[src/rtl/b64_pkg.sv]
// Shared definitions for the base64 serial decoder: FSM states, symbol width,
// base64 alphabet ranges and the accumulator sizing helper.
package b64_pkg;

    localparam int SYM_W = 6;

    typedef enum logic [1:0] {
        IDLE  = 2'd0,
        SHIFT = 2'd1,
        DONE  = 2'd2
    } state_t;

    localparam logic [6:0] UC_FIRST   = 7'h41;  // 'A'
    localparam logic [6:0] UC_LAST    = 7'h5A;  // 'Z'
    localparam logic [6:0] LC_FIRST   = 7'h61;  // 'a'
    localparam logic [6:0] LC_LAST    = 7'h7A;  // 'z'
    localparam logic [6:0] DG_FIRST   = 7'h30;  // '0'
    localparam logic [6:0] DG_LAST    = 7'h39;  // '9'
    localparam logic [6:0] PLUS_CODE  = 7'h2B;  // '+'
    localparam logic [6:0] SLASH_CODE = 7'h2F;  // '/'
    localparam logic [6:0] PAD_CODE   = 7'h3D;  // '='

    localparam logic [SYM_W-1:0] LC_BASE    = 6'd26;
    localparam logic [SYM_W-1:0] DG_BASE    = 6'd52;
    localparam logic [SYM_W-1:0] PLUS_SYM   = 6'd62;
    localparam logic [SYM_W-1:0] SLASH_SYM  = 6'd63;

    // Worst case fill: CHAR_W-1 leftover bits plus one freshly accepted symbol.
    function automatic int acc_width(input int char_w);
        return char_w - 1 + SYM_W;
    endfunction

endpackage

[src/rtl/base64_serial_decoder_if.sv]
// Stream interface of the base64 serial decoder: character handshake in,
// serial/parallel decoded characters and status out.
interface base64_serial_decoder_if #(
    parameter int CHAR_W = 7
);
    logic [6:0]        in_char;
    logic              in_valid;
    logic              in_ready;
    logic              over;
    logic              bit_out;
    logic              bit_valid;
    logic [CHAR_W-1:0] ascii;
    logic              ascii_on;
    logic [2:0]        bit_cnt;
    logic              done;
    logic              err;

    modport master (
        output in_char, in_valid, over,
        input  in_ready, bit_out, bit_valid, ascii, ascii_on, bit_cnt, done, err
    );

    modport slave (
        input  in_char, in_valid, over,
        output in_ready, bit_out, bit_valid, ascii, ascii_on, bit_cnt, done, err
    );
endinterface

[src/rtl/b64_sym_decode.sv]
// Combinational base64 character classifier: ASCII code -> 6-bit symbol,
// with flags for a legal code (symbol or pad) and for the '=' pad.
module b64_sym_decode
    import b64_pkg::*;
(
    input  logic [6:0]       in_char,
    output logic [SYM_W-1:0] sym,
    output logic             is_valid,
    output logic             is_pad
);
    always_comb begin
        // NOTE: every output gets a default first so no path leaves one unassigned (no latch).
        sym      = '0;
        is_valid = 1'b1;
        is_pad   = 1'b0;
        if (in_char inside {[UC_FIRST:UC_LAST]}) begin
            sym = SYM_W'(in_char - UC_FIRST);
        end else if (in_char inside {[LC_FIRST:LC_LAST]}) begin
            sym = SYM_W'(in_char - LC_FIRST) + LC_BASE;
        end else if (in_char inside {[DG_FIRST:DG_LAST]}) begin
            sym = SYM_W'(in_char - DG_FIRST) + DG_BASE;
        end else if (in_char == PLUS_CODE) begin
            sym = PLUS_SYM;
        end else if (in_char == SLASH_CODE) begin
            sym = SLASH_SYM;
        end else if (in_char == PAD_CODE) begin
            is_pad = 1'b1;
        end else begin
            is_valid = 1'b0;
        end
    end
endmodule

[src/rtl/base64_serial_decoder.sv]
// Base64 characters in, CHAR_W-bit characters out (serial MSB-first plus parallel strobe).
// Define B64DEC_STRICT_EN to flag an invalid character on err (sticky) and block further input.
module base64_serial_decoder
    import b64_pkg::*;
#(
    parameter int CHAR_W = 7
) (
    input logic                   clk,
    input logic                   reset,
    base64_serial_decoder_if.slave bus
);
    localparam int                ACC_W    = acc_width(CHAR_W);
    localparam int                CNT_W    = $clog2(ACC_W + 1);
    localparam logic [CNT_W-1:0]  CHAR_CNT = CNT_W'(CHAR_W);
    localparam logic [CNT_W-1:0]  SYM_CNT  = CNT_W'(SYM_W);
    localparam logic [2:0]        TOP_BIT  = 3'(CHAR_W - 1);

    logic [SYM_W-1:0]  sym;
    logic              is_valid;
    logic              is_pad;

    state_t            state;
    logic [ACC_W-1:0]  acc;
    logic [CNT_W-1:0]  acc_cnt;
    logic [CHAR_W-1:0] shreg;
    logic              over_lat;
    logic              alive;
    logic              err_q;
    logic              bit_out_q;
    logic              bit_valid_q;
    logic              ascii_on_q;
    logic              done_q;
    logic [CHAR_W-1:0] ascii_q;
    logic [2:0]        bit_cnt_q;

    logic              avail;
    logic              take;
    logic              load;
    logic [CHAR_W-1:0] char_sel;

    b64_sym_decode u_sym_decode (
        .in_char  (bus.in_char),
        .sym      (sym),
        .is_valid (is_valid),
        .is_pad   (is_pad)
    );

    // alive keeps in_ready low while reset is asserted so every output reads 0.
    assign avail        = acc_cnt >= CHAR_CNT;
    assign bus.in_ready = alive && !avail && !done_q && !err_q;
    assign take         = bus.in_valid && bus.in_ready;
    assign load         = avail && (state == IDLE || (state == SHIFT && bit_cnt_q == '0));
    assign char_sel     = CHAR_W'(acc >> (acc_cnt - CHAR_CNT));

    always_ff @(posedge clk or negedge reset) begin
        if (!reset) begin
            state       <= IDLE;
            acc         <= '0;
            acc_cnt     <= '0;
            shreg       <= '0;
            over_lat    <= 1'b0;
            alive       <= 1'b0;
            bit_out_q   <= 1'b0;
            bit_valid_q <= 1'b0;
            ascii_on_q  <= 1'b0;
            done_q      <= 1'b0;
            ascii_q     <= '0;
            bit_cnt_q   <= '0;
        end else begin
            // NOTE: non-blocking assignments so every register samples pre-edge values.
            alive      <= 1'b1;
            over_lat   <= over_lat | bus.over;
            ascii_on_q <= 1'b0;
            // take needs !avail and load needs avail, so acc_cnt has one writer per edge.
            if (take && is_valid && !is_pad) begin
                acc     <= {acc[ACC_W-SYM_W-1:0], sym};
                acc_cnt <= acc_cnt + SYM_CNT;
            end
            if (load) begin
                acc_cnt     <= acc_cnt - CHAR_CNT;
                ascii_q     <= char_sel;
                ascii_on_q  <= 1'b1;
                bit_out_q   <= char_sel[CHAR_W-1];
                bit_valid_q <= 1'b1;
                bit_cnt_q   <= TOP_BIT;
                shreg       <= {char_sel[CHAR_W-2:0], 1'b0};
                state       <= SHIFT;
            end else begin
                case (state)
                    IDLE: begin
                        if (over_lat) begin
                            state  <= DONE;
                            done_q <= 1'b1;
                        end
                    end
                    SHIFT: begin
                        if (bit_cnt_q == '0) begin
                            bit_valid_q <= 1'b0;
                            bit_out_q   <= 1'b0;
                            state       <= IDLE;
                        end else begin
                            bit_cnt_q <= bit_cnt_q - 3'd1;
                            bit_out_q <= shreg[CHAR_W-1];
                            shreg     <= {shreg[CHAR_W-2:0], 1'b0};
                        end
                    end
                    DONE:    ;
                    default: state <= IDLE;
                endcase
            end
        end
    end

`ifdef B64DEC_STRICT_EN
    always_ff @(posedge clk or negedge reset) begin
        if (!reset) begin
            err_q <= 1'b0;
        end else if (take && !is_valid) begin
            err_q <= 1'b1;
        end
    end
`else
    assign err_q = 1'b0;
`endif

    assign bus.bit_out   = bit_out_q;
    assign bus.bit_valid = bit_valid_q;
    assign bus.ascii     = ascii_q;
    assign bus.ascii_on  = ascii_on_q;
    assign bus.bit_cnt   = bit_cnt_q;
    assign bus.done      = done_q;
    assign bus.err       = err_q;
endmodule

[src/flat_wrapper.sv]
// flat-port wrapper written by rule: the top's interface ports become plain ports
module base64_serial_decoder_flat import b64_pkg::*;
#(
    parameter int CHAR_W = 7
)
  (clk, reset, bus_in_char, bus_in_valid, bus_over, bus_in_ready, bus_bit_out, bus_bit_valid, bus_ascii, bus_ascii_on, bus_bit_cnt, bus_done, bus_err);
  base64_serial_decoder_if #(.CHAR_W(CHAR_W)) bus_i ();
  input logic clk;
  input logic reset;
  input wire logic [$bits(bus_i.in_char)-1:0] bus_in_char;
  input wire logic [$bits(bus_i.in_valid)-1:0] bus_in_valid;
  input wire logic [$bits(bus_i.over)-1:0] bus_over;
  output wire logic [$bits(bus_i.in_ready)-1:0] bus_in_ready;
  output wire logic [$bits(bus_i.bit_out)-1:0] bus_bit_out;
  output wire logic [$bits(bus_i.bit_valid)-1:0] bus_bit_valid;
  output wire logic [$bits(bus_i.ascii)-1:0] bus_ascii;
  output wire logic [$bits(bus_i.ascii_on)-1:0] bus_ascii_on;
  output wire logic [$bits(bus_i.bit_cnt)-1:0] bus_bit_cnt;
  output wire logic [$bits(bus_i.done)-1:0] bus_done;
  output wire logic [$bits(bus_i.err)-1:0] bus_err;
  assign bus_i.in_char = bus_in_char;
  assign bus_i.in_valid = bus_in_valid;
  assign bus_i.over = bus_over;
  assign bus_in_ready = bus_i.in_ready;
  assign bus_bit_out = bus_i.bit_out;
  assign bus_bit_valid = bus_i.bit_valid;
  assign bus_ascii = bus_i.ascii;
  assign bus_ascii_on = bus_i.ascii_on;
  assign bus_bit_cnt = bus_i.bit_cnt;
  assign bus_done = bus_i.done;
  assign bus_err = bus_i.err;
  base64_serial_decoder #(.CHAR_W(CHAR_W)) u_core (.clk(clk), .reset(reset), .bus(bus_i));
endmodule
[config.mk]
export PLATFORM = asap7
export DESIGN_NAME = base64_serial_decoder_flat
export DESIGN_NICKNAME = d
export VERILOG_FILES = /design/src/rtl/b64_pkg.sv /design/src/rtl/base64_serial_decoder_if.sv /design/src/rtl/b64_sym_decode.sv /design/src/rtl/base64_serial_decoder.sv /design/src/flat_wrapper.sv
export SDC_FILE = /design/constraint.sdc
export NUM_CORES = 1
export LEC_CHECK = 0
export BUFFER_PORTS_ARGS = -buffer_cell BUFx2_ASAP7_75t_R
export CORE_UTILIZATION = 32
export CORNER = WC
export DETAILED_ROUTE_END_ITERATION = 7
export GPL_ROUTABILITY_DRIVEN = 0
export PLACE_DENSITY = 0.58
export SYNTH_ARGS = -nofsm -noshare
export SYNTH_HDL_FRONTEND = slang
export SYNTH_SLANG_ARGS = --single-unit
[constraint.sdc]
# times in ps, capacitances in fF
create_clock -name clk -period 450 [get_ports clk]
set_input_delay 90 -clock clk [delete_from_list [all_inputs] [get_ports clk]]
set_output_delay 90 -clock clk [all_outputs]
set_load 0.5 [all_outputs]
==> results.json, run 1 <==
{
  "period_minus_slack_ps": 437,
  "ys_warn_count": 1,
  "drv_slew": 0,
  "drive_gt1_share_pct": 40.7,
  "use_m3_pct": 12.0,
  "die_w_um": 13.3,
  "synth_seq_cells": 40,
  "core-area_um2": 125,
  "clk_latency_ps": 82,
  "area_growth_pct": 17.9,
  "placed_area_um2": 46.8,
  "p_per_area_nw_per_um2": 9980,
  "crit_arrival_ps": 347,
  "grt_overflow": 0,
  "fmax_mhz": 2290,
  "worstSetupPathType": "flip-flop to output pin",
  "syn-instance-count": 291,
  "setup_viol": 0,
  "synth.distinct_cells": 41,
  "cp_max_fo": 4,
  "path_common_cell": "BUFx2",
  "worst_ep_required_time_ps": 360,
  "grt_use_m2_pct": 12.8,
  "finalCritPeriodShare_pct": 97.0,
  "avgSynthCellArea_um2": 0.142,
  "wl_per_cell_um": 1.79,
  "rsz0062_at_grt": "no",
  "final_cell_area_um2": 48.6,
  "port_buffers": 25,
  "clock_sinks": 40,
  "place_inst": 441,
  "critPathMaxStageDelay_ps": 116,
  "clkTransAtPathRegs_ps": 36,
  "rows": 41,
  "yosysMostFrequentCell": "DFFASRHQNx1",
  "holdBufCountCts": 0,
  "maxCapViolations": 0,
  "yosys-top-cells-count": "DFFASRHQNx1 (40), INVx1 (30), OA211x2 (21)",
  "h-tree-depth": 2,
  "clockBufferDepth": 2,
  "cts_buffers": 5,
  "start_kind": "flip-flop",
  "slew_headroom_pct": 54.1,
  "path_delay_family": "flip-flops",
  "leakage_nw": 470,
  "min_path_type": "input port to asynchronous set/reset pin",
  "first_global_vias": 2789,
  "vias_per_cell": 6.56,
  "path_cells": "OR3x1, BUFx2, AND4x2, BUFx2",
  "initial_core_util_pct": 33.0,
  "synth_top_cell_by_area": "DFFASRHQNx1",
  "max-vdd-ir-drop_v": 0.00487,
  "dr.first_iter.drc_count": 82,
  "grt_pass1_wl_um": 1340,
  "ys_top_cells_by_area": "DFFASRHQNx1 (37%), OA211x2 (5.9%), OR3x1 (4.2%)",
  "yosysTopAreaCellShare_pct": 36.8,
  "grt_use_total_pct": 5.72,
  "n_antenna_cell": 0,
  "tightest_slew_ps": 147,
  "routed_wl_um": 821,
  "vias": 3005,
  "power_mw": 0.485,
  "ant_nets": 0,
  "hpwlAfterDp_um": 636,
  "syn_area_um2": 41.2,
  "n_fill_cell": 640,
  "io_pins": 27,
  "drc": 0,
  "async_flop_share_pct": 100,
  "final_hold_viol_count": 0,
  "cts-root-buf": "BUFx4",
  "ys.flop_type": "DFFASRHQNx1",
  "firstDrtPassIters": 4,
  "cp-end-kind": "output pin",
  "critPathBufInv": 2,
  "top_usage_layer": "M2",
  "die_area_um2": 178,
  "status": "finished, final reports clean",
  "dieHeight_um": 13.3,
  "grt_max_degree": 23,
  "final_cells": 458,
  "holdWs_ps": 20.0,
  "use_m4_pct": 1.54,
  "fin_nets": 386,
  "ys_seq_area_share_pct": 36.8,
  "skew_ps": 5.29,
  "crit_slowest_cell": "DFFASRHQNx1",
  "tritoncts": "built"
}
## final timing paths
path | start | endpoint | slack, ps | cells past startpoint
max in group asynchronous | reset | u_core.acc_cnt[3]$_DFFE_PN0P_ | 300 | 2
min reg2reg | u_core.bus.ascii[6]$_DFFE_PN0P_ | u_core.bus.ascii[6]$_DFFE_PN0P_ | 82 | 1
max | u_core.acc_cnt[0]$_DFFE_PN0P_ | bus_in_ready | 13 | 4
min in group clk | bus_over | u_core.over_lat$_DFF_PN0_ | 38 | 2
min | reset | u_core.bus.ascii_on$_DFF_PN0_ | 20 | 1
max reg2reg | u_core.acc_cnt[0]$_DFFE_PN0P_ | u_core.shreg[6]$_DFFE_PN0P_ | 16 | 7
## metrics by stage
stage | setup WS [ps] | TNS (ps) | util [%]
floorplan | 36.3 | 0 | -
global placement | 17.4 | 0 | 37.4
detailed placement | 11.6 | 0 | 37.4
CTS | -2.76 | -2.76 | 38.4
global route | 0.776 | 0 | 38.9
finish | 13.4 | 0 | 38.9
## per-layer routing
metal | vias up | routed length (um)
M7 | - | 0
M6 | 0 | 0
M5 | 0 | 16
M4 | 16 | 54
M3 | 126 | 431
M2 | 1708 | 318
M1 | 1155 | -
## cell type report
cell class,instances,area (um2),share of cell area [%]
clock inverter,1,0.0729,0.150
tie,42,1.84,3.78
inverter,31,1.39,2.85
clock buffer,7,0.787,1.62
sequential,40,15.2,31.2
timing repair buffer,57,4.46,9.18
multi-input combinational,198,22.5,46.3
tap,82,2.39,4.92
## layout by cell type (no fill, tap or decap), types with 4 or more instances in the layout
cell type     n
AND2x2       11
AND3x1        5
AO21x1       15
AO221x1       6
AOI21x1       9
AOI22x1       5
BUFx2        49
BUFx3         6
BUFx4         5
DFFASRHQNx1  40
INVx1        30
NAND2x1      14
NOR2x1        6
OA211x2      21
OA21x2       17
OA31x2        4
OAI21x1       9
OR2x2        16
OR3x1        20
TIEHIx1      41
XNOR2x2       7
## what timing repair did
action	4_1_cts	5_1_grt
setup endpoints to repair	1	9
gates resized for setup	0	2
setup buffers	5	3
gates cloned	0	1
pin swaps	1	3
## sequential cells by signal, indices dropped and copies added, names as in the netlist
name / flops
u_core.alive: 1
u_core.bus.ascii: 7
u_core.over_lat: 1
u_core.shreg: 6
u_core.acc_cnt: 4
u_core.bus.done: 1
u_core.acc: 12
u_core.state: 2
u_core.bus.ascii_on: 1
u_core.bus.bit_valid: 1
u_core.bus.bit_cnt: 3
u_core.bus.bit_out: 1
## cells by family (layout without fill, tap and decap cells)
kind of cell    Yosys count  in the layout  synth area share, %
buf+inv                  52             96                 8.99
compound gates           98             99                 29.3
simple gates             90             90                 21.2
xor+xnor                  9              9                 3.57
flops                    40             40                 36.8
other cells               2             42                0.212
## where the power goes
part / switching, mW / internal [mW]
Sequential: 0.0323 / 0.134
Clock: 0.0275 / 0.0254
Combinational: 0.118 / 0.147
No activity file was read; power rests on OpenSTA's default activity.
==> inputs of run 2 (changes only) <==
--- a/config.mk
+++ b/config.mk
@@ -6,11 +6,11 @@
 export NUM_CORES = 1
 export LEC_CHECK = 0
 export BUFFER_PORTS_ARGS = -buffer_cell BUFx2_ASAP7_75t_R
-export CORE_UTILIZATION = 32
+export CORE_UTILIZATION = 40
 export CORNER = WC
 export DETAILED_ROUTE_END_ITERATION = 7
 export GPL_ROUTABILITY_DRIVEN = 0
-export PLACE_DENSITY = 0.58
+export PLACE_DENSITY = 0.67
 export SYNTH_ARGS = -nofsm -noshare
 export SYNTH_HDL_FRONTEND = slang
 export SYNTH_SLANG_ARGS = --single-unit
==> run 2 against run 1 <==
Against the previous run:
- sequential power about the same
- design area down 1.7%
- clock skew is 2.9 ps higher
- utilization rose by 8.4 points
==> results.json, run 2 (synthesized netlist as in run 1, its figures left out) <==
{
  "skew_ps": 8.15,
  "wl_per_cell_um": 1.69,
  "clock_sinks": 40,
  "die_area_um2": 148,
  "h-tree-depth": 2,
  "rows": 37,
  "placed_area_um2": 46.6,
  "route.m4.wl_um": 49,
  "start_kind": "flip-flop",
  "area_growth_pct": 15.9,
  "grt_use_total_pct": 6.57,
  "tightest_slew_ps": 263,
  "core-area_um2": 101,
  "max-vdd-ir-drop_v": 0.00443,
  "drc": 0,
  "largest_reg_flops": 12,
  "cts-root-buf": "BUFx2",
  "r2r_slack_ps": 12,
  "p_switching_mw": 0.175,
  "vias": 2905,
  "vias_per_cell": 6.50,
  "holdWs_ps": 32.4,
  "maxCapViolations": 0,
  "port_buffers": 25,
  "grt_overflow": 0,
  "first_global_vias": 2864,
  "hpwlAfterDp_um": 600,
  "n_fill_cell": 558,
  "cp_max_fo": 12,
  "final_util_pct": 47.3,
  "clockBufferDepth": 2,
  "status": "finished, final reports clean",
  "n_antenna_cell": 0,
  "clkTransAtPathRegs_ps": 56,
  "fmax_mhz": 2280,
  "worstSetupPathType": "flip-flop to flip-flop",
  "seq_power_share_pct": 35.0,
  "layout_common_cells": "BUFx2 (53), TIEHIx1 (41), DFFASRHQNx1 (40)",
  "min_path_type": "input port to flip-flop",
  "clockPowerShare_pct": 9.7,
  "setup_viol": 0,
  "io_pins": 27,
  "wl_m2_um": 271,
  "final_cell_area_um2": 47.7,
  "final_common_cell": "BUFx2",
  "grt_pass1_wl_um": 1300,
  "worst_ep_required_time_ps": 502,
  "tritoncts": "built",
  "sw_frac_of_total_pct": 37.0,
  "crit_arrival_ps": 491,
  "slew_headroom_pct": 17.8,
  "m3_length_um": 417,
  "fin_ws_ps": 11.6,
  "rsz0062_at_grt": "yes",
  "cp-end-kind": "flip-flop",
  "internal-power_mw": 0.297,
  "p_per_area_nw_per_um2": 9880,
  "grt_max_degree": 41,
  "drv_slew": 0,
  "final_hold_viol_count": 0,
  "routed_wl_um": 757,
  "dr.first_iter.drc_count": 80,
  "pwr-share-comb_pct": 55.3,
  "cts_buffers": 5,
  "leakage_nw": 461,
  "clk_latency_ps": 82,
  "die_w_um": 12.1,
  "dieHeight_um": 12.1,
  "finalCritPeriodShare_pct": 97.4,
  "period_minus_slack_ps": 438,
  "drive_gt1_share_pct": 40.2,
  "place_ws_ps": 14.7,
  "routed.top_layer": "M5",
  "firstDrtPassIters": 3,
  "fin_nets": 383,
  "initial_core_util_pct": 40.8,
  "top_register": "u_core.acc",
  "power_mw": 0.472,
  "ant_nets": 0
}
[run 2: changes by cell type in the layout (fill, tap and decap cells not counted)]
cell / change
BUFx2: +4
AO31x2: -1
BUFx4: -5
BUFx6f: -1
[run 2: what timing repair did]
| item | CTS | global route |
|---|---|---|
| setup endpoints to repair | 1 | 8 |
| resized for setup | 0 | 4 |
| pin swaps | 0 | 1 |
| setup buffers | 4 | 1 |
| hold buffers | 0 | 0 |
[run 2: final timing paths]
check | from | endpoint | cells after the start
worst max-delay path | u_core.acc_cnt[0]$_DFFE_PN0P_ | u_core.shreg[6]$_DFFE_PN0P_ | 7
worst min-delay path | bus_over | u_core.over_lat$_DFF_PN0_ | 2
worst max register to register | u_core.acc_cnt[0]$_DFFE_PN0P_ | u_core.shreg[6]$_DFFE_PN0P_ | 7
worst min register to register | u_core.bus.ascii[6]$_DFFE_PN0P_ | u_core.bus.ascii[6]$_DFFE_PN0P_ | 1
max in group asynchronous | reset | u_core.acc[6]$_DFFE_PN0P_ | 1
min in group asynchronous | reset | u_core.bus.ascii_on$_DFF_PN0_ | 1
[run 2: cell type report]
type / instances / area (um2) / share of cell area (%)
clock buffer: 7 / 0.642 / 1.34
multi-input combinational: 197 / 22.2 / 46.6
tap: 74 / 2.16 / 4.52
clock inverter: 1 / 0.0729 / 0.153
inverter: 31 / 1.39 / 2.90
sequential: 40 / 15.2 / 31.8
tie: 42 / 1.84 / 3.85
timing repair buffer: 55 / 4.24 / 8.89
[run 2: routing by layer]
layer / up-vias / track usage, %
M1: 1145 / -
M3: 129 / 14.8
M7: - / 0
M4: 18 / 1.53
M6: 0 / 0
M2: 1613 / 13.8
M5: 0 / 1.58
[run 2: stage by stage]
step | instances | setup TNS (ps)
floorplan | 331 | 0
global placement | 435 | 0
detailed placement | 435 | 0
CTS | 447 | 0
global route | 447 | -0.318
finish | 447 | 0
[run 2: power by group through the flow]
| stage | Sequential, mW | Clock, mW | Combinational, mW |
|---|---|---|---|
| floorplan | 0.164 | 0 | 0.217 |
| global placement | 0.170 | 0 | 0.250 |
| finish | 0.165 | 0.0459 | 0.261 |
| CTS | 0.165 | 0.0463 | 0.261 |
| global route | 0.168 | 0.0488 | 0.274 |
| detailed placement | 0.171 | 0 | 0.252 |
[run 2: critical path, stage by stage (launching register included)]
cell and delay [ps]:
DFFASRHQNx1 112, BUFx3 40, BUFx3 39, OR2x2 41, OA211x2 57, OA21x2 39
OR3x1 56, AOI22x1 26
==> inputs of run 3 (changes only) <==
==> constraint.sdc (replaced) <==
# times in ps, capacitances in fF
create_clock -name clk -period 490 [get_ports clk]
set_input_delay 98 -clock clk [delete_from_list [all_inputs] [get_ports clk]]
set_output_delay 98 -clock clk [all_outputs]
set_load 0.5 [all_outputs]
==> run 3 against run 2 <==
Against the previous run:
- largest cell class unchanged
- global-route usage decreased by 0.35 points
- non-clock buffer count decreased by 14
- wire length decreased by 1.7%
- via count fell by 1.1%
- largest power group unchanged
- setup slack improved by 13 ps
- sequential power shrank 7%
- sequential share of layout area is 0.82 points higher
- utilization fell by 1.2 points
- design area is 2.5% lower
- die area unchanged
- register-to-register slack improved by 22 ps
==> results.json, run 3 (synthesized netlist as in run 1, its figures left out) <==
{
  "postCtsSetupBuffers": 1,
  "n_antenna_cell": 0,
  "ant_nets": 0,
  "rsz0062_at_grt": "no",
  "slew_headroom_pct": 18.6,
  "min-delay-start": "bus_over",
  "h-tree-depth": 2,
  "tightest_slew_ps": 261,
  "path_common_cell": "BUFx2",
  "drive_gt1_share_pct": 37.9,
  "largest_reg_flops": 12,
  "first_global_vias": 2640,
  "final_util_pct": 46.1,
  "tritoncts": "built",
  "crit_slowest_cell": "DFFASRHQNx1",
  "die_w_um": 12.1,
  "clk_latency_ps": 81,
  "dr.first_iter.drc_count": 43,
  "routed_wl_um": 744,
  "pwr-share-comb_pct": 53.6,
  "grt_use_total_pct": 6.21,
  "cp-startpoint": "u_core.acc_cnt[0]$_DFFE_PN0P_",
  "top_register": "u_core.acc",
  "clock_sinks": 40,
  "core-area_um2": 101,
  "vias": 2872,
  "r2r-start": "u_core.acc_cnt[2]$_DFFE_PN0P_",
  "min_path_type": "input port to flip-flop",
  "path_cells": "BUFx2, OR3x1, AND4x2, BUFx2",
  "clockBufferDepth": 2,
  "clkTransAtPathRegs_ps": 58,
  "grt_max_degree": 41,
  "crit_arrival_ps": 368,
  "critPathMaxStageDelay_ps": 103,
  "rows": 37,
  "skew_ps": 9.04,
  "worstSetupPathType": "flip-flop to output pin",
  "sw_frac_of_total_pct": 37.7,
  "max-vdd-ir-drop_v": 0.00315,
  "finalCritPeriodShare_pct": 95.0,
  "worst_ep_required_time_ps": 392,
  "final_cell_area_um2": 46.6,
  "fin_nets": 369,
  "setup_viol": 0,
  "power_mw": 0.422,
  "route.m4.wl_um": 56,
  "use_m3_pct": 13.2,
  "layout_common_cells": "BUFx2 (46), TIEHIx1 (41), DFFASRHQNx1 (40)",
  "status": "finished, final reports clean",
  "cp_max_fo": 6,
  "place_inst": 424,
  "firstDrtPassIters": 4,
  "maxCapViolations": 0,
  "vias_per_cell": 6.63,
  "area_growth_pct": 13.0,
  "internal-power_mw": 0.262,
  "cp-end-kind": "output pin",
  "final_hold_viol_count": 0,
  "finalSetupTns_ps": 0,
  "cts-root-buf": "BUFx2",
  "period_minus_slack_ps": 466,
  "holdBufCountCts": 0,
  "grt_overflow": 0,
  "use_m4_pct": 1.56,
  "placed_area_um2": 45.8,
  "wl_per_cell_um": 1.72,
  "dieHeight_um": 12.1,
  "leakage_nw": 437,
  "top_usage_layer": "M2",
  "hpwlAfterDp_um": 577,
  "seq_power_share_pct": 36.4,
  "ctsResizeCount": 0,
  "drc": 0,
  "p_switching_mw": 0.159,
  "drv_slew": 0,
  "cts_buffers": 5,
  "m3_length_um": 396,
  "final_common_cell": "BUFx2",
  "final_cells": 433,
  "initial_core_util_pct": 40.8,
  "io_pins": 27,
  "grt_use_m2_pct": 13.8,
  "die_area_um2": 148,
  "port_buffers": 25,
  "p_per_area_nw_per_um2": 9050,
  "wl_m2_um": 273,
  "clockPowerShare_pct": 10.0,
  "fmax_mhz": 2150,
  "grt_pass1_wl_um": 1220,
  "start_kind": "flip-flop"
}
run 3: changes by cell type in the layout (fill, tap and decap cells not counted), sizes merged:
cell | previous run | this run
BUF | 62 | 48
run 3: cell type report:
type | count | area [um2]
inverters | 31 | 1.37
clock inverters | 1 | 0.0729
well taps | 74 | 2.16
repair buffers | 41 | 3.06
clock buffers | 7 | 0.642
tie cells | 42 | 1.84
multi-input cells | 197 | 22.2
fillers | 544 | 54.3
flip-flops and latches | 40 | 15.2
run 3: critical path: cells and delay by family, from the launching register on:
family | cells | cell delay, ps
flip-flops | 1 | 103
buffers and inverters | 2 | 76
AND/OR/NAND/NOR | 2 | 108
run 3: metal layers:
layer,vias to the layer above,share of wire [%]
M2,1608,37
M5,0,2.3
M7,-,0
M1,1118,-
M3,127,53
M6,0,0
M4,19,7.5
run 3: path summary, 6_finish.rpt:
kind	cells past startpoint	to	slack [ps]
setup / recovery	4	bus_in_ready	24
hold / removal	2	u_core.over_lat$_DFF_PN0_	40
setup reg to reg	5	u_core.acc[9]$_DFFE_PN0P_	33
hold reg to reg	1	u_core.bus.ascii[6]$_DFFE_PN0P_	81
max in group asynchronous	1	u_core.acc[7]$_DFFE_PN0P_	368
min in group asynchronous	1	u_core.bus.ascii[6]$_DFFE_PN0P_	61
run 3: power groups by stage:
stage,combinational [mW],sequential [mW],clock (mW)
2_1_floorplan,0.199,0.150,0
3_3_place_gp,0.222,0.157,0
3_5_place_dp,0.224,0.157,0
4_1_cts,0.226,0.154,0.0427
5_1_grt,0.237,0.156,0.0447
6_report,0.226,0.154,0.0420
run 3: metrics by stage:
| step | hold WS (ps) | setup WS [ps] |
|---|---|---|
| 2_1_floorplan | 69.8 | 72.7 |
| 3_3_place_gp | 83.1 | 45.0 |
| 3_5_place_dp | 83.5 | 39.7 |
| 4_1_cts | 38.6 | 25.3 |
| 5_1_grt | 36.4 | 12.9 |
| 6_report | 40.0 | 24.3 |
